This design was run with modified .lib files in place of the original ASAP7 PDK's. Gate delays, capacitances and power were changed (see the excerpt below), so these are not the results of the original ASAP7. The PDK's .lef, .gds and wire RC files are unchanged.

File: src/rtl/uart_pkg.sv
// uart_pkg: encodings and defaults shared by the UART RX and TX paths.
// Holds the RX FSM state encoding, default frame geometry and a vote helper.
package uart_pkg;

    localparam int UART_DATA_WIDTH = 8;
    localparam int UART_PRESCALE   = 8;

    localparam logic [2:0] RX_ST_IDLE   = 3'd0;
    localparam logic [2:0] RX_ST_START  = 3'd1;
    localparam logic [2:0] RX_ST_DATA   = 3'd2;
    localparam logic [2:0] RX_ST_PARITY = 3'd3;
    localparam logic [2:0] RX_ST_STOP   = 3'd4;

    typedef enum logic [2:0] {
        ST_IDLE   = RX_ST_IDLE,
        ST_START  = RX_ST_START,
        ST_DATA   = RX_ST_DATA,
        ST_PARITY = RX_ST_PARITY,
        ST_STOP   = RX_ST_STOP
    } rx_state_e;

    function automatic logic maj3(input logic [2:0] s);
        return (s[0] & s[1]) | (s[0] & s[2]) | (s[1] & s[2]);
    endfunction

endpackage

File: src/rtl/uart_rx_data_sampler.sv
// uart_rx_data_sampler: per-bit tick counter, three mid-bit samples and
// majority vote for the UART receiver.
// Ports: i_clk, i_rst (async active-low), i_active (frame in progress),
//   i_rx_s (synchronized line); o_tick_last (last tick of a bit),
//   o_vote_first (first tick with a valid vote), o_vote_valid, o_vote.
module uart_rx_data_sampler
    import uart_pkg::*;
#(
    parameter int PRESCALE = UART_PRESCALE,
    parameter int TICK_W   = $clog2(PRESCALE)
) (
    input  logic i_clk,
    input  logic i_rst,
    input  logic i_active,
    input  logic i_rx_s,
    output logic o_tick_last,
    output logic o_vote_first,
    output logic o_vote_valid,
    output logic o_vote
);

    // With PRESCALE=4 the nominal vote tick falls past the bit end, so the
    // vote is taken on the last tick using the live third sample.
    localparam int  VOTE_I = (PRESCALE / 2 + 2 > PRESCALE - 1)
                           ? PRESCALE - 1 : PRESCALE / 2 + 2;
    localparam bit  LIVE   = (PRESCALE / 2 + 2 > PRESCALE - 1);

    localparam logic [TICK_W-1:0] TICK_LAST = TICK_W'(PRESCALE - 1);
    localparam logic [TICK_W-1:0] TICK_S0   = TICK_W'(PRESCALE / 2 - 1);
    localparam logic [TICK_W-1:0] TICK_S1   = TICK_W'(PRESCALE / 2);
    localparam logic [TICK_W-1:0] TICK_S2   = TICK_W'(PRESCALE / 2 + 1);
    localparam logic [TICK_W-1:0] TICK_VOTE = TICK_W'(VOTE_I);

    logic [TICK_W-1:0] tick_q, tick_d;
    logic [2:0]        samp_q, samp_d;
    logic [2:0]        vote_in;

    always_comb begin
        tick_d = tick_q;
        samp_d = samp_q;
        if (!i_active || tick_q == TICK_LAST) begin
            tick_d = '0;
        end else begin
            tick_d = tick_q + TICK_W'(1);
        end
        if (i_active) begin
            if (tick_q == TICK_S0) samp_d[0] = i_rx_s;
            if (tick_q == TICK_S1) samp_d[1] = i_rx_s;
            if (tick_q == TICK_S2) samp_d[2] = i_rx_s;
        end
    end

    always_ff @(posedge i_clk or negedge i_rst) begin
        if (!i_rst) begin
            tick_q <= '0;
            samp_q <= 3'b111;
        end else begin
            tick_q <= tick_d;
            samp_q <= samp_d;
        end
    end

    always_comb begin
        vote_in = samp_q;
        if (LIVE && tick_q == TICK_S2) begin
            vote_in[2] = i_rx_s;
        end
    end

    assign o_vote       = maj3(vote_in);
    assign o_tick_last  = i_active && (tick_q == TICK_LAST);
    assign o_vote_first = i_active && (tick_q == TICK_VOTE);
    assign o_vote_valid = i_active && (tick_q >= TICK_VOTE);

endmodule

File: src/rtl/uart_rx_deserializer.sv
// uart_rx_deserializer: UART receive path. Synchronizes the line, detects the
// start edge, votes each bit, assembles the word LSB-first, checks stop/parity.
// Ports: i_clk, i_rst (async active-low), i_rx_in (idle-high line);
//   o_data (last good word), o_data_valid / o_stop_err / o_par_err (1-cycle
//   pulses), o_busy (frame in progress).
// Build option: UART_RX_PARITY_EN adds a parity bit between data and stop.
module uart_rx_deserializer
    import uart_pkg::*;
#(
    parameter int DATA_WIDTH = UART_DATA_WIDTH,
    parameter int PRESCALE   = UART_PRESCALE,
    parameter bit PARITY_ODD = 1'b0
) (
    input  logic                  i_clk,
    input  logic                  i_rst,
    input  logic                  i_rx_in,
    output logic [DATA_WIDTH-1:0] o_data,
    output logic                  o_data_valid,
    output logic                  o_stop_err,
    output logic                  o_par_err,
    output logic                  o_busy
);

    localparam int BIT_W = (DATA_WIDTH > 1) ? $clog2(DATA_WIDTH) : 1;
    localparam logic [BIT_W-1:0] BIT_LAST = BIT_W'(DATA_WIDTH - 1);

    if (PRESCALE < 4 || (PRESCALE % 2) != 0) begin : g_bad_prescale
        $error("PRESCALE must be even and >= 4");
    end
    if (DATA_WIDTH < 2) begin : g_bad_width
        $error("DATA_WIDTH must be >= 2");
    end

    logic                  rx_meta_q, rx_meta_d;
    logic                  rx_s_q, rx_s_d;
    logic                  rx_prev_q, rx_prev_d;
    logic                  fall_q, fall_d;
    rx_state_e             state_q, state_d;
    logic [BIT_W-1:0]      bit_cnt_q, bit_cnt_d;
    logic [DATA_WIDTH-1:0] shift_q, shift_d;
    logic [DATA_WIDTH-1:0] data_q, data_d;
    logic                  valid_q, valid_d;
    logic                  stop_err_q, stop_err_d;
`ifdef UART_RX_PARITY_EN
    logic                  par_bad_q, par_bad_d;
    logic                  par_err_q, par_err_d;
`else
    logic                  unused_par_cfg;
`endif

    logic active;
    logic tick_last;
    logic vote_first;
    logic vote_valid;
    logic vote;
    logic stop_ok;

    assign active = (state_q != ST_IDLE);

    uart_rx_data_sampler #(
        .PRESCALE (PRESCALE)
    ) u_sampler (
        .i_clk        (i_clk),
        .i_rst        (i_rst),
        .i_active     (active),
        .i_rx_s       (rx_s_q),
        .o_tick_last  (tick_last),
        .o_vote_first (vote_first),
        .o_vote_valid (vote_valid),
        .o_vote       (vote)
    );

    // Falling edge is registered once more, so an idle line that stays low
    // after a bad stop bit never produces a fresh start.
    always_comb begin
        rx_meta_d = i_rx_in;
        rx_s_d    = rx_meta_q;
        rx_prev_d = rx_s_q;
        fall_d    = rx_prev_q & ~rx_s_q;
    end

    assign stop_ok = vote_valid & vote;

    always_comb begin
        state_d    = state_q;
        bit_cnt_d  = bit_cnt_q;
        shift_d    = shift_q;
        data_d     = data_q;
        valid_d    = 1'b0;
        stop_err_d = 1'b0;
`ifdef UART_RX_PARITY_EN
        par_bad_d  = par_bad_q;
        par_err_d  = 1'b0;
`endif
        unique case (state_q)
            ST_IDLE: begin
                if (fall_q) begin
                    state_d = ST_START;
                end
            end
            ST_START: begin
                bit_cnt_d = '0;
`ifdef UART_RX_PARITY_EN
                par_bad_d = 1'b0;
`endif
                if (vote_first && vote) begin
                    state_d = ST_IDLE;
                end else if (tick_last) begin
                    state_d = ST_DATA;
                end
            end
            ST_DATA: begin
                if (vote_first) begin
                    shift_d = {vote, shift_q[DATA_WIDTH-1:1]};
                end
                if (tick_last) begin
                    if (bit_cnt_q == BIT_LAST) begin
`ifdef UART_RX_PARITY_EN
                        state_d = ST_PARITY;
`else
                        state_d = ST_STOP;
`endif
                    end else begin
                        bit_cnt_d = bit_cnt_q + BIT_W'(1);
                    end
                end
            end
`ifdef UART_RX_PARITY_EN
            ST_PARITY: begin
                if (vote_first) begin
                    par_bad_d = vote ^ (^shift_q) ^ PARITY_ODD;
                end
                if (tick_last) begin
                    state_d = ST_STOP;
                end
            end
`endif
            ST_STOP: begin
                if (tick_last) begin
                    if (!stop_ok) begin
                        stop_err_d = 1'b1;
`ifdef UART_RX_PARITY_EN
                    end else if (par_bad_q) begin
                        par_err_d = 1'b1;
`endif
                    end else begin
                        data_d  = shift_q;
                        valid_d = 1'b1;
                    end
                    // A start edge seen on the final stop tick is a
                    // zero-gap back-to-back frame.
                    state_d = fall_q ? ST_START : ST_IDLE;
                end
            end
            default: begin
                state_d = ST_IDLE;
            end
        endcase
    end

    always_ff @(posedge i_clk or negedge i_rst) begin
        if (!i_rst) begin
            rx_meta_q  <= 1'b1;
            rx_s_q     <= 1'b1;
            rx_prev_q  <= 1'b1;
            fall_q     <= 1'b0;
            state_q    <= ST_IDLE;
            bit_cnt_q  <= '0;
            shift_q    <= '0;
            data_q     <= '0;
            valid_q    <= 1'b0;
            stop_err_q <= 1'b0;
`ifdef UART_RX_PARITY_EN
            par_bad_q  <= 1'b0;
            par_err_q  <= 1'b0;
`endif
        end else begin
            rx_meta_q  <= rx_meta_d;
            rx_s_q     <= rx_s_d;
            rx_prev_q  <= rx_prev_d;
            fall_q     <= fall_d;
            state_q    <= state_d;
            bit_cnt_q  <= bit_cnt_d;
            shift_q    <= shift_d;
            data_q     <= data_d;
            valid_q    <= valid_d;
            stop_err_q <= stop_err_d;
`ifdef UART_RX_PARITY_EN
            par_bad_q  <= par_bad_d;
            par_err_q  <= par_err_d;
`endif
        end
    end

    assign o_data       = data_q;
    assign o_data_valid = valid_q;
    assign o_stop_err   = stop_err_q;
    assign o_busy       = active;
`ifdef UART_RX_PARITY_EN
    assign o_par_err    = par_err_q;
`else
    assign o_par_err      = 1'b0;
    assign unused_par_cfg = PARITY_ODD;
`endif

endmodule

File: config.mk
export PLATFORM = asap7
export DESIGN_NAME = uart_rx_deserializer
export DESIGN_NICKNAME = d
export VERILOG_FILES = /design/src/rtl/uart_pkg.sv /design/src/rtl/uart_rx_data_sampler.sv /design/src/rtl/uart_rx_deserializer.sv
export SDC_FILE = /design/constraint.sdc
export NUM_CORES = 1
export LEC_CHECK = 0
export ABC_AREA = 1
export BC_NLDM_LIB_FILES = /design/modified/asap7sc7p5t_AO_RVT_FF_nldm_211120.lib /design/modified/asap7sc7p5t_INVBUF_RVT_FF_nldm_220122.lib /design/modified/asap7sc7p5t_OA_RVT_FF_nldm_211120.lib /design/modified/asap7sc7p5t_SIMPLE_RVT_FF_nldm_211120.lib /design/modified/asap7sc7p5t_SEQ_RVT_FF_nldm_220123.lib
export BUFFER_PORTS_ARGS = -buffer_cell BUFx2_ASAP7_75t_R
export CAP_MARGIN = 20
export CORE_AREA = 2.5 2.5 9.3 9.5
export CORNER = BC
export CTS_CLUSTER_SIZE = 12
export DETAILED_ROUTE_END_ITERATION = 10
export DIE_AREA = 0 0 11.8 12
export PLACE_DENSITY_LB_ADDON = 0.05
export SLEW_MARGIN = 20
export SYNTH_ARGS = -nofsm -noshare
export SYNTH_HDL_FRONTEND = slang
export SYNTH_SLANG_ARGS = --single-unit
File: constraint.sdc
# times in ps, capacitances in fF
create_clock -name i_clk -period 205 [get_ports i_clk]
set_clock_uncertainty 20 [all_clocks]
set_input_delay 0 -clock i_clk [delete_from_list [all_inputs] [get_ports i_clk]]
set_output_delay 0 -clock i_clk [all_outputs]
set_load 5 [all_outputs]
File: asap7_excerpts/config.mk
# From asap7/config.mk (excerpt)
# The design's config.mk overrides what is set with ?=.
export DONT_USE_CELLS          = *x1p*_ASAP7* *xp*_ASAP7*
export DONT_USE_CELLS          += SDF* ICG*
export IO_PLACER_H             ?= M4
export IO_PLACER_V             ?= M5
export PLACE_DENSITY ?= 0.60
export MIN_ROUTING_LAYER       ?= M2
export MIN_CLK_ROUTING_LAYER   ?= M4
export MAX_ROUTING_LAYER       ?= M7
File: asap7_excerpts/tech.lef
# From asap7/lef/asap7_tech_1x_201209.lef (excerpt)
LAYER M2
  TYPE ROUTING ;
  DIRECTION HORIZONTAL ;
  WIDTH 0.018 ;
  PITCH 0.045 0.036 ;
END M2
LAYER M3
  TYPE ROUTING ;
  DIRECTION VERTICAL ;
  PITCH 0.036 ;
  WIDTH 0.018 ;
END M3
LAYER M4
  TYPE ROUTING ;
  DIRECTION HORIZONTAL ;
  PITCH 0.048 ;
  WIDTH 0.024 ;
END M4
LAYER M5
  TYPE ROUTING ;
  DIRECTION VERTICAL ;
  PITCH 0.048 ;
  WIDTH 0.024 ;
END M5
LAYER M6
  TYPE ROUTING ;
  DIRECTION HORIZONTAL ;
  PITCH 0.064 ;
  WIDTH 0.032 ;
END M6
LAYER M7
  TYPE ROUTING ;
  DIRECTION VERTICAL ;
  PITCH 0.064 ;
  WIDTH 0.032 ;
  TYPE ROUTING ;
  DIRECTION VERTICAL ;
END M7
# From asap7/lef/asap7sc7p5t_28_R_1x_220121a.lef (excerpt)
SITE asap7sc7p5t
  CLASS CORE ;
  SIZE 0.054 BY 0.270 ;
END asap7sc7p5t
File: asap7_excerpts/setRC.tcl
# From asap7/setRC.tcl (excerpt)
# kohm/um and fF/um, for estimates until the routed wires are extracted.
set_layer_rc -layer M2 -resistance 4.62311E-02 -capacitance 1.84542E-01
set_layer_rc -layer M3 -resistance 3.63251E-02 -capacitance 1.53955E-01
set_layer_rc -layer M4 -resistance 2.03083E-02 -capacitance 1.89434E-01
set_layer_rc -layer M5 -resistance 1.93005E-02 -capacitance 1.71593E-01
set_layer_rc -layer M6 -resistance 1.18619E-02 -capacitance 1.76146E-01
set_layer_rc -layer M7 -resistance 1.25311E-02 -capacitance 1.47030E-01
set_wire_rc -signal -resistance 3.23151E-02 -capacitance 1.73323E-01
set_wire_rc -clock -resistance 5.13971E-02 -capacitance 1.44549E-01
File: asap7_excerpts/modified/cells.lib
/* modified .lib (not the original values) */
/* Excerpt of the modified library that the flow read. It holds, for a selection of cell families,
   the type with the most instances after synthesis of the first run. It also covers part of the
   worst setup path after layout of the first run. Delay tables are given for some arcs of that
   path, cut to the rows and columns near its slews and loads. Further tables are examples, with
   their first few index points only. Units and nominal conditions, the same in each file, are given
   once. Other cells, attributes and tables are omitted. */
/* /design/modified/asap7sc7p5t_AO_RVT_FF_nldm_211120.lib (modified) */
library (asap7sc7p5t_AO_RVT_FF_nldm_211120) {
  delay_model : table_lookup;
  capacitive_load_unit (1,ff);
  leakage_power_unit : "1pW";
  time_unit : "1ps";
  voltage_unit : "1V";
  nom_voltage : 0.77;
  lu_table_template (delay_template_7x7_x1) {
    variable_1 : input_net_transition;
    variable_2 : total_output_net_capacitance;
  }
  power_lut_template (power_template_7x7_x1) {
    variable_1 : input_transition_time;
    variable_2 : total_output_net_capacitance;
  }
  cell (AO21x1_ASAP7_75t_R) {
    area : 0.08748;
    leakage_power () {
      value : 154.188;
    }
    pin (Y) {
      direction : output;
      function : "(A1 * A2) + (B)";
      timing () {
        related_pin : "A1";
        timing_sense : positive_unate;
        timing_type : combinational;
        cell_rise (delay_template_7x7_x1) {
          index_1 ("5, 10, 20");
          index_2 ("0.72, 1.44, 2.88");
          values ( \
            "10.3366, 12.2435, 15.659", \
            "11.0726, 12.9826, 16.3936", \
            "12.2912, 14.2362, 17.6834" \
          );
        }
      }
      internal_power () {
        related_pin : "B";
        when : "(!A1 * !A2)";
        rise_power (power_template_7x7_x1) {
          index_1 ("5, 10");
          index_2 ("0.72, 1.44");
          values ( \
            "0.176879, 0.185201", \
            "0.168386, 0.175234" \
          );
        }
      }
    }
    pin (A1) {
      direction : input;
      capacitance : 0.595208;
      rise_capacitance : 0.595208;
      fall_capacitance : 0.587133;
    }
    pin (A2) {
      direction : input;
      capacitance : 0.608806;
      rise_capacitance : 0.608806;
      fall_capacitance : 0.608641;
    }
    pin (B) {
      direction : input;
      capacitance : 0.609084;
      rise_capacitance : 0.601745;
      fall_capacitance : 0.609084;
    }
  }
}
/* /design/modified/asap7sc7p5t_INVBUF_RVT_FF_nldm_220122.lib (modified) */
library (asap7sc7p5t_INVBUF_RVT_FF_nldm_211120) {
  lu_table_template (delay_template_7x7_x1) {
    variable_1 : input_net_transition;
    variable_2 : total_output_net_capacitance;
  }
  cell (BUFx2_ASAP7_75t_R) {
    area : 0.0729;
    leakage_power () {
      value : 175.697;
    }
    pin (Y) {
      direction : output;
      function : "A";
      timing () {
        related_pin : "A";
        timing_sense : positive_unate;
        timing_type : combinational;
        cell_fall (delay_template_7x7_x1) {
          index_1 ("5, 10, 20");
          index_2 ("1.44, 2.88, 5.76");
          values ( \
            "13.5291, 15.7616, 19.6152", \
            "15.1833, 17.4176, 21.2416", \
            "18.3402, 20.5832, 24.41" \
          );
        }
      }
    }
    pin (A) {
      direction : input;
      capacitance : 0.796318;
      rise_capacitance : 0.796318;
      fall_capacitance : 0.795854;
    }
  }
  cell (BUFx3_ASAP7_75t_R) {
    area : 0.08748;
    pin (Y) {
      direction : output;
      function : "A";
      timing () {
        related_pin : "A";
        timing_sense : positive_unate;
        timing_type : combinational;
        cell_rise (delay_template_7x7_x1) {
          index_1 ("20, 40, 80");
          index_2 ("2.88, 5.76");
          values ( \
            "17.67, 20.5983", \
            "21.3398, 24.3011", \
            "26.1165, 29.1576" \
          );
        }
        cell_fall (delay_template_7x7_x1) {
          index_1 ("10, 20, 40");
          index_2 ("2.88, 5.76");
          values ( \
            "15.5548, 18.2915", \
            "18.6661, 21.408", \
            "23.4254, 26.2889" \
          );
        }
      }
    }
    pin (A) {
      direction : input;
      capacitance : 0.957048;
      rise_capacitance : 0.956845;
      fall_capacitance : 0.957048;
    }
  }
  cell (INVx1_ASAP7_75t_R) {
    area : 0.04374;
    leakage_power () {
      value : 43.0534;
    }
    pin (Y) {
      direction : output;
      function : "!A";
    }
    pin (A) {
      direction : input;
      capacitance : 0.875156;
      rise_capacitance : 0.875108;
      fall_capacitance : 0.875156;
    }
  }
  cell (INVx2_ASAP7_75t_R) {
    area : 0.05832;
    pin (Y) {
      direction : output;
      function : "!A";
      timing () {
        related_pin : "A";
        timing_sense : negative_unate;
        timing_type : combinational;
        cell_fall (delay_template_7x7_x1) {
          index_1 ("20, 40, 80");
          index_2 ("1.44, 2.88, 5.76");
          values ( \
            "8.43341, 11.8148, 16.9812", \
            "10.5837, 15.1534, 22.0517", \
            "13.0766, 19.139, 28.3074" \
          );
        }
      }
    }
    pin (A) {
      direction : input;
      capacitance : 1.69018;
      rise_capacitance : 1.68895;
      fall_capacitance : 1.69018;
    }
  }
}
/* /design/modified/asap7sc7p5t_OA_RVT_FF_nldm_211120.lib (modified) */
library (asap7sc7p5t_OA_RVT_FF_nldm_211120) {
  lu_table_template (delay_template_7x7_x1) {
    variable_1 : input_net_transition;
    variable_2 : total_output_net_capacitance;
  }
  cell (OAI21x1_ASAP7_75t_R) {
    area : 0.11664;
    leakage_power () {
      value : 160.256;
    }
    pin (Y) {
      direction : output;
      function : "(!A1 * !A2) + (!B)";
      timing () {
        related_pin : "A1";
        timing_sense : negative_unate;
        timing_type : combinational;
        cell_rise (delay_template_7x7_x1) {
          index_1 ("5, 10, 20");
          index_2 ("0.72, 1.44, 2.88");
          values ( \
            "9.68261, 12.1159, 16.8237", \
            "11.5945, 13.9896, 18.7118", \
            "14.7852, 17.7476, 22.806" \
          );
        }
      }
    }
    pin (A1) {
      direction : input;
      capacitance : 1.64815;
      rise_capacitance : 1.64815;
      fall_capacitance : 1.62914;
    }
    pin (A2) {
      direction : input;
      capacitance : 1.43496;
      rise_capacitance : 1.43322;
      fall_capacitance : 1.43496;
    }
    pin (B) {
      direction : input;
      capacitance : 1.83392;
      rise_capacitance : 1.8331;
      fall_capacitance : 1.83392;
    }
  }
}
/* /design/modified/asap7sc7p5t_SIMPLE_RVT_FF_nldm_211120.lib (modified) */
library (asap7sc7p5t_SIMPLE_RVT_FF_nldm_250407) {
  lu_table_template (delay_template_7x7) {
    variable_1 : input_net_transition;
    variable_2 : total_output_net_capacitance;
  }
  power_lut_template (power_template_7x7) {
    variable_1 : input_transition_time;
    variable_2 : total_output_net_capacitance;
  }
  cell (AND3x1_ASAP7_75t_R) {
    area : 0.08748;
    cell_leakage_power : 116.068;
    leakage_power () {
      value : 116.068;
    }
    pin (Y) {
      direction : output;
      function : "(A * B * C)";
    }
    pin (A) {
      direction : input;
      capacitance : 0.908118;
      rise_capacitance : 0.906867;
      fall_capacitance : 0.908118;
    }
    pin (B) {
      direction : input;
      capacitance : 0.851301;
      rise_capacitance : 0.851301;
      fall_capacitance : 0.835774;
    }
    pin (C) {
      direction : input;
      capacitance : 0.89713;
      rise_capacitance : 0.89713;
      fall_capacitance : 0.880534;
    }
  }
  cell (AND3x2_ASAP7_75t_R) {
    area : 0.10206;
    pin (Y) {
      direction : output;
      function : "(A * B * C)";
      timing () {
        related_pin : "B";
        timing_sense : positive_unate;
        timing_type : combinational;
        cell_rise (delay_template_7x7) {
          index_1 ("10, 20");
          index_2 ("1.44, 2.88, 5.76, 11.52");
          values ( \
            "20.8173, 23.6589, 28.3693, 36.5475", \
            "22.7583, 25.5994, 30.2995, 38.4755" \
          );
        }
      }
    }
    pin (A) {
      direction : input;
      capacitance : 0.909235;
      rise_capacitance : 0.908038;
      fall_capacitance : 0.909235;
    }
    pin (B) {
      direction : input;
      capacitance : 0.851146;
      rise_capacitance : 0.851146;
      fall_capacitance : 0.835877;
    }
    pin (C) {
      direction : input;
      capacitance : 0.89727;
      rise_capacitance : 0.89727;
      fall_capacitance : 0.88081;
    }
  }
  cell (MAJx2_ASAP7_75t_R) {
    area : 0.13122;
    cell_leakage_power : 166.803;
    leakage_power () {
      value : 166.803;
    }
    pin (Y) {
      direction : output;
      function : "(A * B) + (A * C) + (B * C)";
      timing () {
        related_pin : "A";
        timing_sense : positive_unate;
        timing_type : combinational;
        cell_rise (delay_template_7x7) {
          index_1 ("5, 10");
          index_2 ("1.44, 2.88");
          values ( \
            "15.4061, 17.7897", \
            "16.7451, 19.125" \
          );
        }
      }
    }
    pin (A) {
      direction : input;
      capacitance : 0.706295;
      rise_capacitance : 0.706295;
      fall_capacitance : 0.705968;
    }
    pin (B) {
      direction : input;
      capacitance : 1.33825;
      rise_capacitance : 1.32643;
      fall_capacitance : 1.33825;
    }
    pin (C) {
      direction : input;
      capacitance : 1.15245;
      rise_capacitance : 1.14973;
      fall_capacitance : 1.15245;
    }
  }
  cell (NAND2x1_ASAP7_75t_R) {
    area : 0.08748;
    cell_leakage_power : 118.297;
    leakage_power () {
      value : 118.297;
    }
    pin (Y) {
      direction : output;
      function : "(!A) + (!B)";
      timing () {
        related_pin : "A";
        timing_sense : negative_unate;
        timing_type : combinational;
        cell_rise (delay_template_7x7) {
          index_1 ("5, 10, 20");
          index_2 ("0.72, 1.44");
          values ( \
            "10.7794, 13.5625", \
            "13.0576, 15.8574", \
            "17.0891, 20.4204" \
          );
        }
      }
    }
    pin (A) {
      direction : input;
      capacitance : 1.25162;
      rise_capacitance : 1.25162;
      fall_capacitance : 1.21256;
    }
    pin (B) {
      direction : input;
      capacitance : 1.25344;
      rise_capacitance : 1.25157;
      fall_capacitance : 1.25344;
    }
  }
  cell (NOR2x1_ASAP7_75t_R) {
    area : 0.08748;
    cell_leakage_power : 100.003;
    leakage_power () {
      value : 100.003;
    }
    pin (Y) {
      direction : output;
      function : "(!A * !B)";
      timing () {
        related_pin : "A";
        timing_sense : negative_unate;
        timing_type : combinational;
        cell_rise (delay_template_7x7) {
          index_1 ("5, 10");
          index_2 ("0.72, 1.44, 2.88");
          values ( \
            "7.55087, 9.65316, 13.765", \
            "8.90717, 11.0766, 15.2089" \
          );
        }
      }
      internal_power () {
        related_pin : "B";
        rise_power (power_template_7x7) {
          index_1 ("5, 10");
          index_2 ("0.72, 1.44");
          values ( \
            "0.716816, 0.733381", \
            "0.698398, 0.712136" \
          );
        }
      }
    }
    pin (A) {
      direction : input;
      capacitance : 1.12212;
      rise_capacitance : 1.08433;
      fall_capacitance : 1.12212;
    }
    pin (B) {
      direction : input;
      capacitance : 1.13732;
      rise_capacitance : 1.13732;
      fall_capacitance : 1.1353;
    }
  }
  cell (OR2x2_ASAP7_75t_R) {
    area : 0.08748;
    cell_leakage_power : 178.354;
    leakage_power () {
      value : 178.354;
    }
    pin (Y) {
      direction : output;
      function : "(A) + (B)";
      timing () {
        related_pin : "A";
        timing_sense : positive_unate;
        timing_type : combinational;
        cell_rise (delay_template_7x7) {
          index_1 ("5, 10");
          index_2 ("1.44, 2.88");
          values ( \
            "13.4267, 15.6407", \
            "14.8937, 17.102" \
          );
        }
      }
    }
    pin (A) {
      direction : input;
      capacitance : 0.660237;
      rise_capacitance : 0.645738;
      fall_capacitance : 0.660237;
    }
    pin (B) {
      direction : input;
      capacitance : 0.657848;
      rise_capacitance : 0.657848;
      fall_capacitance : 0.657192;
    }
  }
  cell (TIEHIx1_ASAP7_75t_R) {
    area : 0.04374;
    cell_leakage_power : 0.934034;
    leakage_power () {
      value : 0.934034;
    }
    pin (H) {
      direction : output;
      function : "1";
    }
  }
}
/* /design/modified/asap7sc7p5t_SEQ_RVT_FF_nldm_220123.lib (modified) */
library (asap7sc7p5t_SEQ_RVT_FF_nldm_220123) {
  lu_table_template (delay_template_7x7) {
    variable_1 : input_net_transition;
    variable_2 : total_output_net_capacitance;
  }
  power_lut_template (passive_power_template_7x1) {
    variable_1 : input_transition_time;
  }
  cell (DFFASRHQNx1_ASAP7_75t_R) {
    area : 0.37908;
    leakage_power () {
      value : 375.622;
    }
    pin (QN) {
      direction : output;
      function : "IQN";
      timing () {
        related_pin : "CLK";
        timing_sense : non_unate;
        timing_type : rising_edge;
        cell_rise (delay_template_7x7) {
          index_1 ("10, 20, 40");
          index_2 ("1.44, 2.88, 5.76, 11.52");
          values ( \
            "33.6008, 38.2667, 46.0075, 59.2075", \
            "35.7674, 40.4329, 48.1761, 61.3711", \
            "38.9087, 43.5755, 51.3182, 64.5078" \
          );
        }
      }
    }
    pin (CLK) {
      direction : input;
      capacitance : 0.548436;
      rise_capacitance : 0.548436;
      fall_capacitance : 0.548224;
      internal_power () {
        when : "(!D * !RESETN * !SETN * !QN)";
        rise_power (passive_power_template_7x1) {
          index_1 ("5, 10, 20");
          values ( \
            "0.284325, 0.280211, 0.276226" \
          );
        }
      }
    }
    pin (D) {
      direction : input;
      capacitance : 0.679538;
      rise_capacitance : 0.679538;
      fall_capacitance : 0.676357;
    }
    pin (RESETN) {
      direction : input;
      capacitance : 0.875171;
      rise_capacitance : 0.875171;
      fall_capacitance : 0.87233;
    }
    pin (SETN) {
      direction : input;
      capacitance : 1.26926;
      rise_capacitance : 1.2667;
      fall_capacitance : 1.26926;
    }
    ff (IQN,IQNN) {
      clear : "!SETN";
      clocked_on : "CLK";
      next_state : "!D";
      preset : "!RESETN";
    }
  }
}
The following results are with the modified .lib, not the original.
======== The excerpt's cells in the synthesized netlist of the first run ========
cells by type
  cell              count  area of all instances (um^2)
  DFFASRHQNx1       34     12.889
  INVx1             32     1.400
  NOR2x1            25     2.187
  AO21x1            22     1.925
  AND3x1            11     0.962
  NAND2x1           5      0.437
  OAI21x1           2      0.233
  OR2x2             2      0.175
  BUFx2             2      0.146
  INVx2             2      0.117
  MAJx2             1      0.131
  BUFx3             1      0.087
  TIEHIx1           1      0.044
  other types (13)  25     2.770
  total             165    23.503

======== Slew, load and delay along the final worst setup path of the first run ========
With extracted wires. A load is pins plus wire; the timer also models wire resistance, so a delay can differ from the table's value at that load.
launch
  kind .................................... register to output
  clock arrival at the launching flip-flop .. 40.8 ps
arcs
  cell         arc        transitions   input wire delay (ps)  slew at the input (ps)  output load (fF)  cell delay (ps)  arrival at the output (ps)
  DFFASRHQNx1  CLK to QN  rise to rise  0.0                    25.3                    3.69              43.3             84.2
  BUFx3        A to Y     rise to rise  0.2                    26.3                    3.80              19.6             104.0
  AND3x2       B to Y     rise to rise  0.4                    11.7                    5.00              27.3             131.7
  INVx2        A to Y     rise to fall  0.3                    21.2                    2.45              10.9             142.9
  BUFx3        A to Y     fall to fall  0.2                    13.6                    3.79              17.4             160.5
  BUFx2        A to Y     fall to fall  0.4                    10.2                    5.39              20.2             181.1
at the end point
  arrival ................................. 182.1 ps
  required time ........................... 185.0 ps
  slack ................................... 2.9 ps

The following results are with the modified .lib, not the original.
==> flow_summary.json, run 1 <==
{
  "io_pins": 15,
  "maxSlewViolCount": 0,
  "slowest_stage": "DFFASRHQNx1",
  "coreArea_um2": 45.56,
  "area.growth.synth_to_final_pct": 24.81,
  "leakage_nw": 24.82,
  "cp.required_ps": 185,
  "critPathMaxFanout": 4,
  "crit_path_max_incr_delay_ps": 43,
  "final-hold-violation-count": 0,
  "post-route-period-util_pct": 98.58,
  "detail_route.iter0.violations": 29,
  "critical_path.cell_chain": "BUFx3, AND3x2, INVx2, BUFx3, BUFx2",
  "vias": 1514,
  "route.m3.wl_um": 187,
  "initial_core_util_pct": 51.58,
  "num_rows": 25,
  "critPathMostFrequentCell": "BUFx3",
  "ys_seq_area_share_pct": 54.84,
  "async_flop_share_pct": 100.0,
  "critPathLaunchType": "flip-flop",
  "critPathTopFamily": "buffers and inverters",
  "die_y_um": 12,
  "max_cap_viol_count": 0,
  "synth_flop_cell": "DFFASRHQNx1",
  "postLayoutCoreUtil_pct": 64.38,
  "grt_use_total_pct": 3.363,
  "end_kind": "output pin",
  "critPathKind": "reg -> out",
  "die-area_um2": 141.6,
  "synth_top_cell_by_area": "DFFASRHQNx1",
  "yosysTopAreaCellShare_pct": 54.84,
  "grt_pass1_vias": 1420,
  "portBuffers": 13,
  "fin_hold_ws_ps": 8.588,
  "ant_nets": 0,
  "clk_pin_slew_worst_paths_ps": 25,
  "syn_inst": 165,
  "clock_sinks": 34,
  "dp_hpwl_um": 279.9,
  "critPathBufInv": 4,
  "p_per_area_nw_per_um2": 29770,
  "vias_per_cell": 5.294,
  "clock_latency_ps": 42,
  "syn_avg_cell_area_um2": 0.1424,
  "htree_levels": 2,
  "status": "finished clean",
  "final.setup.worst_slack_ps": 2.912,
  "finalSetupViolations": 0,
  "synth_area_leaders": "DFFASRHQNx1 55%, NOR2x1 9.3%, AO21x1 8.2%",
  "hp-class": "reg -> reg",
  "fin_setup_tns_ps": 0,
  "drc": 0,
  "synth.distinct_cells": 26,
  "grt_max_degree": 35,
  "drive_gt1_share_pct": 25.42,
  "worst_pin_slew_ps": 130.1,
  "max_freq_ghz": 4.948,
  "max-slew-margin-rel_pct": 59.35,
  "fin_crit_ps": 202.1,
  "layout_common_cells": "34 x DFFASRHQNx1, 34 x TIEHIx1, 32 x INVx1, 30 x BUFx2, 25 x NOR2x1",
  "grt-ovfl-total": 0,
  "cts_tree": "done",
  "grt_pass1_wl_um": 638,
  "arrival_ps": 182,
  "yosys_register_bits": 34,
  "n_antenna_cell": 0,
  "cts_buffers": 5,
  "drt_pre_antenna_iters": 2,
  "die_x_um": 11.80,
  "clockBufferDepth": 2,
  "m4_length_um": 34,
  "clock-root-buffer": "BUFx2",
  "postCtsSetupBuffers": 0,
  "drt-total-wl_um": 376,
  "vdd_drop_max_mv": 6.137,
  "place_congestion": 0.5209,
  "place_ws_ps": 7.174,
  "wl_m2_um": 148,
  "wl_per_cell_um": 1.315,
  "synth_area_um2": 23.50,
  "yosysWarnings": 1,
  "fin_nets": 238,
  "grt_setup_unrepaired": "true"
}
layout make-up:
type / instances / area (µm²)
clock inverters: 1 / 0.07290
flip-flops and latches: 34 / 12.89
fillers: 235 / 16.23
clock buffers: 7 / 0.5103
well taps: 50 / 1.458
tie cells: 35 / 1.531
repair buffers: 34 / 2.697
multi-input cells: 89 / 8.500
inverters: 36 / 1.677
metrics by stage:
stage               cells  total power, mW  instance area (µm²)
floorplan             198           0.6062                24.95
global placement      268           0.7023                27.94
detailed placement    268           0.7102                27.94
CTS                   285           0.8731                29.19
global route          286           0.9048                29.34
finish                286           0.8734                29.34
cells by family after synthesis:
group                    share of synthesized area (%)
buffers and inverters                            8.747
flip-flops                                       54.84
AO/OA/AOI/OAI                                    16.75
AND/OR/NAND/NOR                                  18.73
other                                           0.3722
adder cells (fa/ha/maj)                         0.5583
registers in the layout (all words and copies together), names as in the netlist:
register / cells
o_data_valid: 1
u_sampler.tick_q: 3
o_stop_err: 1
state_q: 3
fall_q: 1
bit_cnt_q: 3
rx_prev_q: 1
shift_q: 8
o_data: 8
rx_prev_d: 1
rx_meta_q: 1
u_sampler.samp_q: 3
cells in the mapped netlist, types with 3 or more instances:
library cell	n
INVx1	32
NAND2x1	5
DFFASRHQNx1	34
AND3x1	11
AO21x1	22
NOR2x1	25
AOI21x1	9
AND2x2	3
power by group:
group	switching, mW	internal (mW)	total [mW]
Combinational	0.245	0.222	0.467
Clock	0.0927	0.0639	0.157
Sequential	0.0437	0.206	0.249
routing by layer:
metal | up-vias | GRT usage (%) | part of all wire [%]
M7 | - | 0 | 0
M6 | 0 | 0 | 0
M5 | 0 | 0.9254 | 1.6
M4 | 9 | 1.679 | 9.0
M3 | 64 | 6.540 | 50
M2 | 827 | 7.254 | 39
M1 | 614 | - | -
final timing paths:
check	endpoint	slack, ps	startpoint	cells past startpoint
min in group asynchronous	o_data[1]$_DFFE_PN0P_	10	i_rst	5
min	rx_prev_d$_DFF_PN1_	9	rx_meta_q$_DFF_PN1_	1
max	o_busy	3	state_q[2]$_DFFE_PN0P_	5
max reg2reg	shift_q[5]$_DFFE_PN0P_	5	state_q[0]$_DFFE_PN0P_	6
min reg2reg	rx_prev_d$_DFF_PN1_	9	rx_meta_q$_DFF_PN1_	1
max in group asynchronous	rx_prev_q$_DFF_PN1_	101	i_rst	5
what timing repair did:
action                     in CTS  in global routing
gates resized for setup         1                  2
hold buffers                    9                  1
pin swaps                       0                  2
setup endpoints to repair       1                  5
hold endpoints to repair       35                  1
Power figures use the tool's default switching activity.
==> inputs of run 2 (changes only) <==
--- a/config.mk
+++ b/config.mk
@@ -9,11 +9,13 @@
 export BC_NLDM_LIB_FILES = /design/modified/asap7sc7p5t_AO_RVT_FF_nldm_211120.lib /design/modified/asap7sc7p5t_INVBUF_RVT_FF_nldm_220122.lib /design/modified/asap7sc7p5t_OA_RVT_FF_nldm_211120.lib /design/modified/asap7sc7p5t_SIMPLE_RVT_FF_nldm_211120.lib /design/modified/asap7sc7p5t_SEQ_RVT_FF_nldm_220123.lib
 export BUFFER_PORTS_ARGS = -buffer_cell BUFx2_ASAP7_75t_R
 export CAP_MARGIN = 20
-export CORE_AREA = 2.5 2.5 9.3 9.5
+export CELL_PAD_IN_SITES_DETAIL_PLACEMENT = 0
+export CELL_PAD_IN_SITES_GLOBAL_PLACEMENT = 1
+export CORE_AREA = 2.5 2.5 10 10.2
 export CORNER = BC
 export CTS_CLUSTER_SIZE = 12
 export DETAILED_ROUTE_END_ITERATION = 10
-export DIE_AREA = 0 0 11.8 12
+export DIE_AREA = 0 0 12.5 12.7
 export PLACE_DENSITY_LB_ADDON = 0.05
 export SLEW_MARGIN = 20
 export SYNTH_ARGS = -nofsm -noshare
The following results are with the modified .lib, not the original.
==> run 2 against run 1 <==
Against the previous run: largest cell class unchanged; final area is 0.15% lower; clock power down 6%; combinational power up 1%; routed wire length grew 5.1%; critical path type is now reg -> reg; count of clock-buffer cells in the layout fell by 1; cell count did not move; maximum frequency increased by 1.2%; total power down 0.29%.
==> flow_summary.json, run 2 (synthesis results as in run 1) <==
{
  "die_y_um": 12.70,
  "arrival_ps": 208,
  "fin_nets": 236,
  "postCtsSetupBuffers": 0,
  "vias_per_cell": 5.220,
  "critPathKind": "reg -> reg",
  "clockBufferDepth": 2,
  "status": "finished clean",
  "route.m3.wl_um": 193,
  "grt-ovfl-total": 0,
  "maxSlewViolCount": 0,
  "critPathLaunchType": "flip-flop",
  "die_x_um": 12.50,
  "wl_m2_um": 168,
  "vdd_drop_max_mv": 5.324,
  "placed_cell_area_um2": 27.94,
  "finalSetupViolations": 0,
  "worst_pin_slew_ps": 128.5,
  "grt_pass1_vias": 1424,
  "post-route-period-util_pct": 97.45,
  "cts_tree": "done",
  "initial_core_util_pct": 43.26,
  "p_per_area_nw_per_um2": 29730,
  "cts_buffers": 5,
  "vias": 1493,
  "htree_levels": 2,
  "max-slew-margin-rel_pct": 59.83,
  "grt_use_total_pct": 3.060,
  "drc": 0,
  "grt_setup_unrepaired": "false",
  "area.growth.synth_to_final_pct": 24.63,
  "leakage_nw": 24.33,
  "drive_gt1_share_pct": 23.28,
  "drt_pre_antenna_iters": 2,
  "io_pins": 15,
  "ant_nets": 0,
  "dp_hpwl_um": 289.2,
  "clock-root-buffer": "BUFx2",
  "place_congestion": 0.5649,
  "drt-total-wl_um": 395,
  "wl_per_cell_um": 1.381,
  "clk_pin_slew_worst_paths_ps": 23,
  "portBuffers": 13,
  "clock_sinks": 34,
  "fin_crit_ps": 199.8,
  "grt_max_degree": 35,
  "detail_route.iter0.violations": 15,
  "critPathMaxFanout": 4,
  "n_antenna_cell": 0,
  "p_total_uw": 870.8,
  "coreArea_um2": 54.33,
  "grt_pass1_wl_um": 645,
  "max_freq_ghz": 5.006,
  "layout_common_cells": "34 x DFFASRHQNx1, 34 x TIEHIx1, 32 x INVx1, 27 x BUFx2, 25 x NOR2x1",
  "hp-class": "in -> async",
  "fin_hold_ws_ps": 1.070,
  "m4_length_um": 27,
  "final-hold-violation-count": 0,
  "num_rows": 27,
  "fillCellCount": 300,
  "finalInstanceArea_um2": 29.29,
  "clock_latency_ps": 40,
  "cp.required_ps": 214,
  "end_kind": "flip-flop",
  "die-area_um2": 158.8,
  "postLayoutCoreUtil_pct": 53.92,
  "max_cap_viol_count": 0
}
==> run 2: cell types whose count changed in the layout (fill, tap and decap cells not counted) <==
cell    previous run  this run
BUFx2             30        27
AND3x2             2         0
BUFx3             10         8
AND3x1             9        10
AND3x4             0         1
AND4x1             0         1
BUFx5              0         1
INVx3              2         1
==> run 2: critical path, stage by stage, from the launching register on <==
cell and delay [ps]:
DFFASRHQNx1 47, INVx2 11, BUFx3 17, NAND3x1 22, OAI21x1 26, AND2x2 25
NOR2x1 8, AO21x1 11
==> run 2: worst paths after layout <==
| check | start | endpoint | slack, ps | depth (start not counted) |
|---|---|---|---|---|
| worst min-delay path | i_rst | o_data[4]$_DFFE_PN0P_ | 1 | 4 |
| worst min register to register | rx_meta_q$_DFF_PN1_ | rx_prev_d$_DFF_PN1_ | 9 | 1 |
| max in group asynchronous | i_rst | u_sampler.samp_q[1]$_DFFE_PN1P_ | 114 | 4 |
| worst max register to register | state_q[0]$_DFFE_PN0P_ | bit_cnt_q[2]$_DFFE_PN0P_ | 5 | 7 |
| min in group i_clk | rx_meta_q$_DFF_PN1_ | rx_prev_d$_DFF_PN1_ | 9 | 1 |
| worst max-delay path | state_q[0]$_DFFE_PN0P_ | bit_cnt_q[2]$_DFFE_PN0P_ | 5 | 7 |
==> run 2: repair_timing <==
item	in CTS	in global routing
hold endpoints to repair	35	0
setup endpoints to repair	1	9
gates resized for setup	1	1
hold buffers	9	0
gates cloned	0	1
==> run 2: power breakdown <==
part / internal [mW] / leakage (nW) / switching, mW
clock network: 0.0639 / 0.637 / 0.0836
registers: 0.206 / 7.07 / 0.0455
logic: 0.222 / 16.6 / 0.250
total: 0.492 / 24.3 / 0.379
==> run 2: metrics by stage <==
step,TNS [ps],cells,setup WS (ps)
floorplan,-28.80,198,-6.728
global placement,0,270,8.344
detailed placement,0,270,5.172
CTS,0,285,2.132
global route,0,286,0.6599
finish,0,286,5.227
==> run 2: routing by layer <==
metal / GRT usage (%) / up-vias / part of all wire [%]
M7: 0 / - / 0
M2: 6.710 / 825 / 43
M3: 5.888 / 48 / 49
M5: 0.7593 / 0 / 1.3
M1: - / 611 / -
M4: 1.557 / 9 / 6.8
M6: 0 / 0 / 0
==> run 2: area by class of cell <==
type,instances,area (µm²),share of cell area (%)
repair buffers,31,2.449,8.362
inverters,36,1.677,5.724
multi-input cells,90,8.690,29.67
clock buffers,6,0.4811,1.643
tie cells,35,1.531,5.226
flip-flops and latches,34,12.89,44.00
well taps,54,1.575,5.376
==> inputs of run 3 (changes only) <==
==> constraint.sdc (replaced) <==
# times in ps, capacitances in fF
create_clock -name i_clk -period 205 [get_ports i_clk]
set_clock_uncertainty 20 [all_clocks]
set_input_delay 10.25 -clock i_clk [delete_from_list [all_inputs] [get_ports i_clk]]
set_output_delay 10.25 -clock i_clk [all_outputs]
set_load 5 [all_outputs]
The following results are with the modified .lib, not the original.
==> run 3 against run 2 <==
Against the previous run: register-to-register slack barely moved; combinational power rose by 5.5%; the flow now finishes with violations (hold timing); global-route usage rose by 0.13 points; maximum frequency is 0.53% lower; largest power group unchanged; critical path depth did not move; non-clock buffer count up 4; final area increased by 1.6%; setup slack got worse by 1.1 ps; count of clock-buffer cells in the layout unchanged.
==> flow_summary.json, run 3 (synthesis results as in run 1) <==
{
  "arrival_ps": 218,
  "ant_nets": 0,
  "final-hold-violation-count": 3,
  "vias": 1490,
  "num_rows": 27,
  "layout_common_cells": "34 x DFFASRHQNx1, 34 x TIEHIx1, 32 x INVx1, 26 x BUFx2, 25 x NOR2x1",
  "fin_hold_ws_ps": -0.4043,
  "clock-root-buffer": "BUFx2",
  "clock_latency_ps": 40,
  "die_y_um": 12.70,
  "grt_pass1_vias": 1376,
  "cts_buffers": 5,
  "reg2regPathDepth": 7,
  "place_ws_ps": 6.311,
  "drive_gt1_share_pct": 24.89,
  "detail_route.iter0.violations": 23,
  "p_per_area_nw_per_um2": 30420,
  "cts_tree": "done",
  "wl_per_cell_um": 1.333,
  "max_freq_ghz": 4.979,
  "initial_core_util_pct": 43.26,
  "fin_crit_ps": 200.8,
  "finalSetupViolations": 0,
  "critPathLaunchType": "flip-flop",
  "io_pins": 15,
  "place_congestion": 0.5700,
  "max-slew-margin-rel_pct": 73.91,
  "timing.rr.end": "shift_q[0]$_DFFE_PN0P_",
  "r2r_slack_ps": 4,
  "postLayoutCoreUtil_pct": 54.80,
  "grt-ovfl-total": 0,
  "grt_setup_unrepaired": "true",
  "violations": "hold timing",
  "htree_levels": 2,
  "clockBufferDepth": 2,
  "critPathCapture": "shift_q[0]$_DFFE_PN0P_",
  "worst_pin_slew_ps": 83.48,
  "clk_pin_slew_worst_paths_ps": 25,
  "status": "finished with violations",
  "post-route-period-util_pct": 97.97,
  "vias_per_cell": 5.120,
  "drc": 0,
  "critPathKind": "reg -> reg",
  "startpoint": "state_q[2]$_DFFE_PN0P_",
  "drt_pre_antenna_iters": 2,
  "cp.required_ps": 223,
  "n_antenna_cell": 0,
  "end_kind": "flip-flop",
  "area.growth.synth_to_final_pct": 26.67,
  "clock_sinks": 34,
  "grt_pass1_wl_um": 666,
  "fin_nets": 240,
  "die-area_um2": 158.8,
  "timing.rr.start": "state_q[2]$_DFFE_PN0P_",
  "hp-class": "in -> async",
  "grt_max_degree": 21,
  "leakage_nw": 25.24,
  "critPathMaxFanout": 8,
  "dp_hpwl_um": 287.8,
  "portBuffers": 13,
  "grt_use_total_pct": 3.188,
  "coreArea_um2": 54.33,
  "drt-total-wl_um": 388,
  "max_cap_viol_count": 0,
  "vdd_drop_max_mv": 4.708,
  "fin_setup_tns_ps": 0,
  "die_x_um": 12.50,
  "maxSlewViolCount": 0,
  "final.setup.worst_slack_ps": 4.155
}
run 3: area by class of cell:
cell class	count	area, µm²
clock buffer	6	0.4811
clock inverter	1	0.07290
fill	299	24.55
inverter	36	1.691
multi-input combinational	90	8.690
sequential	34	12.89
tap	54	1.575
tie	35	1.531
timing repair buffer	35	2.843
run 3: per-layer routing:
layer / GRT usage [%] / wire, µm / vias to the layer above
M7: 0 / 0 / -
M6: 0 / 0 / 0
M5: 0.9871 / 6 / 0
M4: 1.379 / 29 / 8
M3: 5.719 / 186 / 47
M2: 7.537 / 166 / 815
M1: - / - / 620
run 3: worst min-delay path by stage:
stage                  from                      to  slack, ps  cells past startpoint
floorplan             i_rst     rx_meta_q$_DFF_PN1_        -30                      0
global placement    i_rx_in     rx_meta_q$_DFF_PN1_         -6                      1
detailed placement  i_rx_in     rx_meta_q$_DFF_PN1_         -6                      1
CTS                   i_rst   o_data[4]$_DFFE_PN0P_       0.02                      5
global route          i_rst   o_data[3]$_DFFE_PN0P_        0.5                      5
finish                i_rst  o_data_valid$_DFF_PN0_       -0.4                      5
run 3: critical path, stage by stage (launching register included):
cell	delay, ps
DFFASRHQNx1	38
BUFx3	17
INVx4	8
OR3x2	33
INVx4	12
AND4x2	38
NOR2x1	12
AO21x1	15
run 3: per-stage QoR:
stage,instance area (µm²),power [mW],instances
floorplan,24.95,0.6062,198
global placement,28.02,0.7035,271
detailed placement,28.02,0.7078,271
CTS,29.54,0.8913,289
global route,29.77,0.9417,291
finish,29.77,0.9057,291
run 3: repair_timing:
action,4_1_cts,5_1_grt
gates cloned,1,0
pin swaps,0,1
endpoints found under the setup margin,1,7
setup buffers,1,2
gates resized for setup,2,3
hold buffers,9,0
endpoints found under the hold margin,21,0
run 3: report_power, final:
part           internal [mW]  switching [mW]
Clock                 0.0667          0.0921
Sequential             0.206          0.0434
Combinational          0.241           0.256
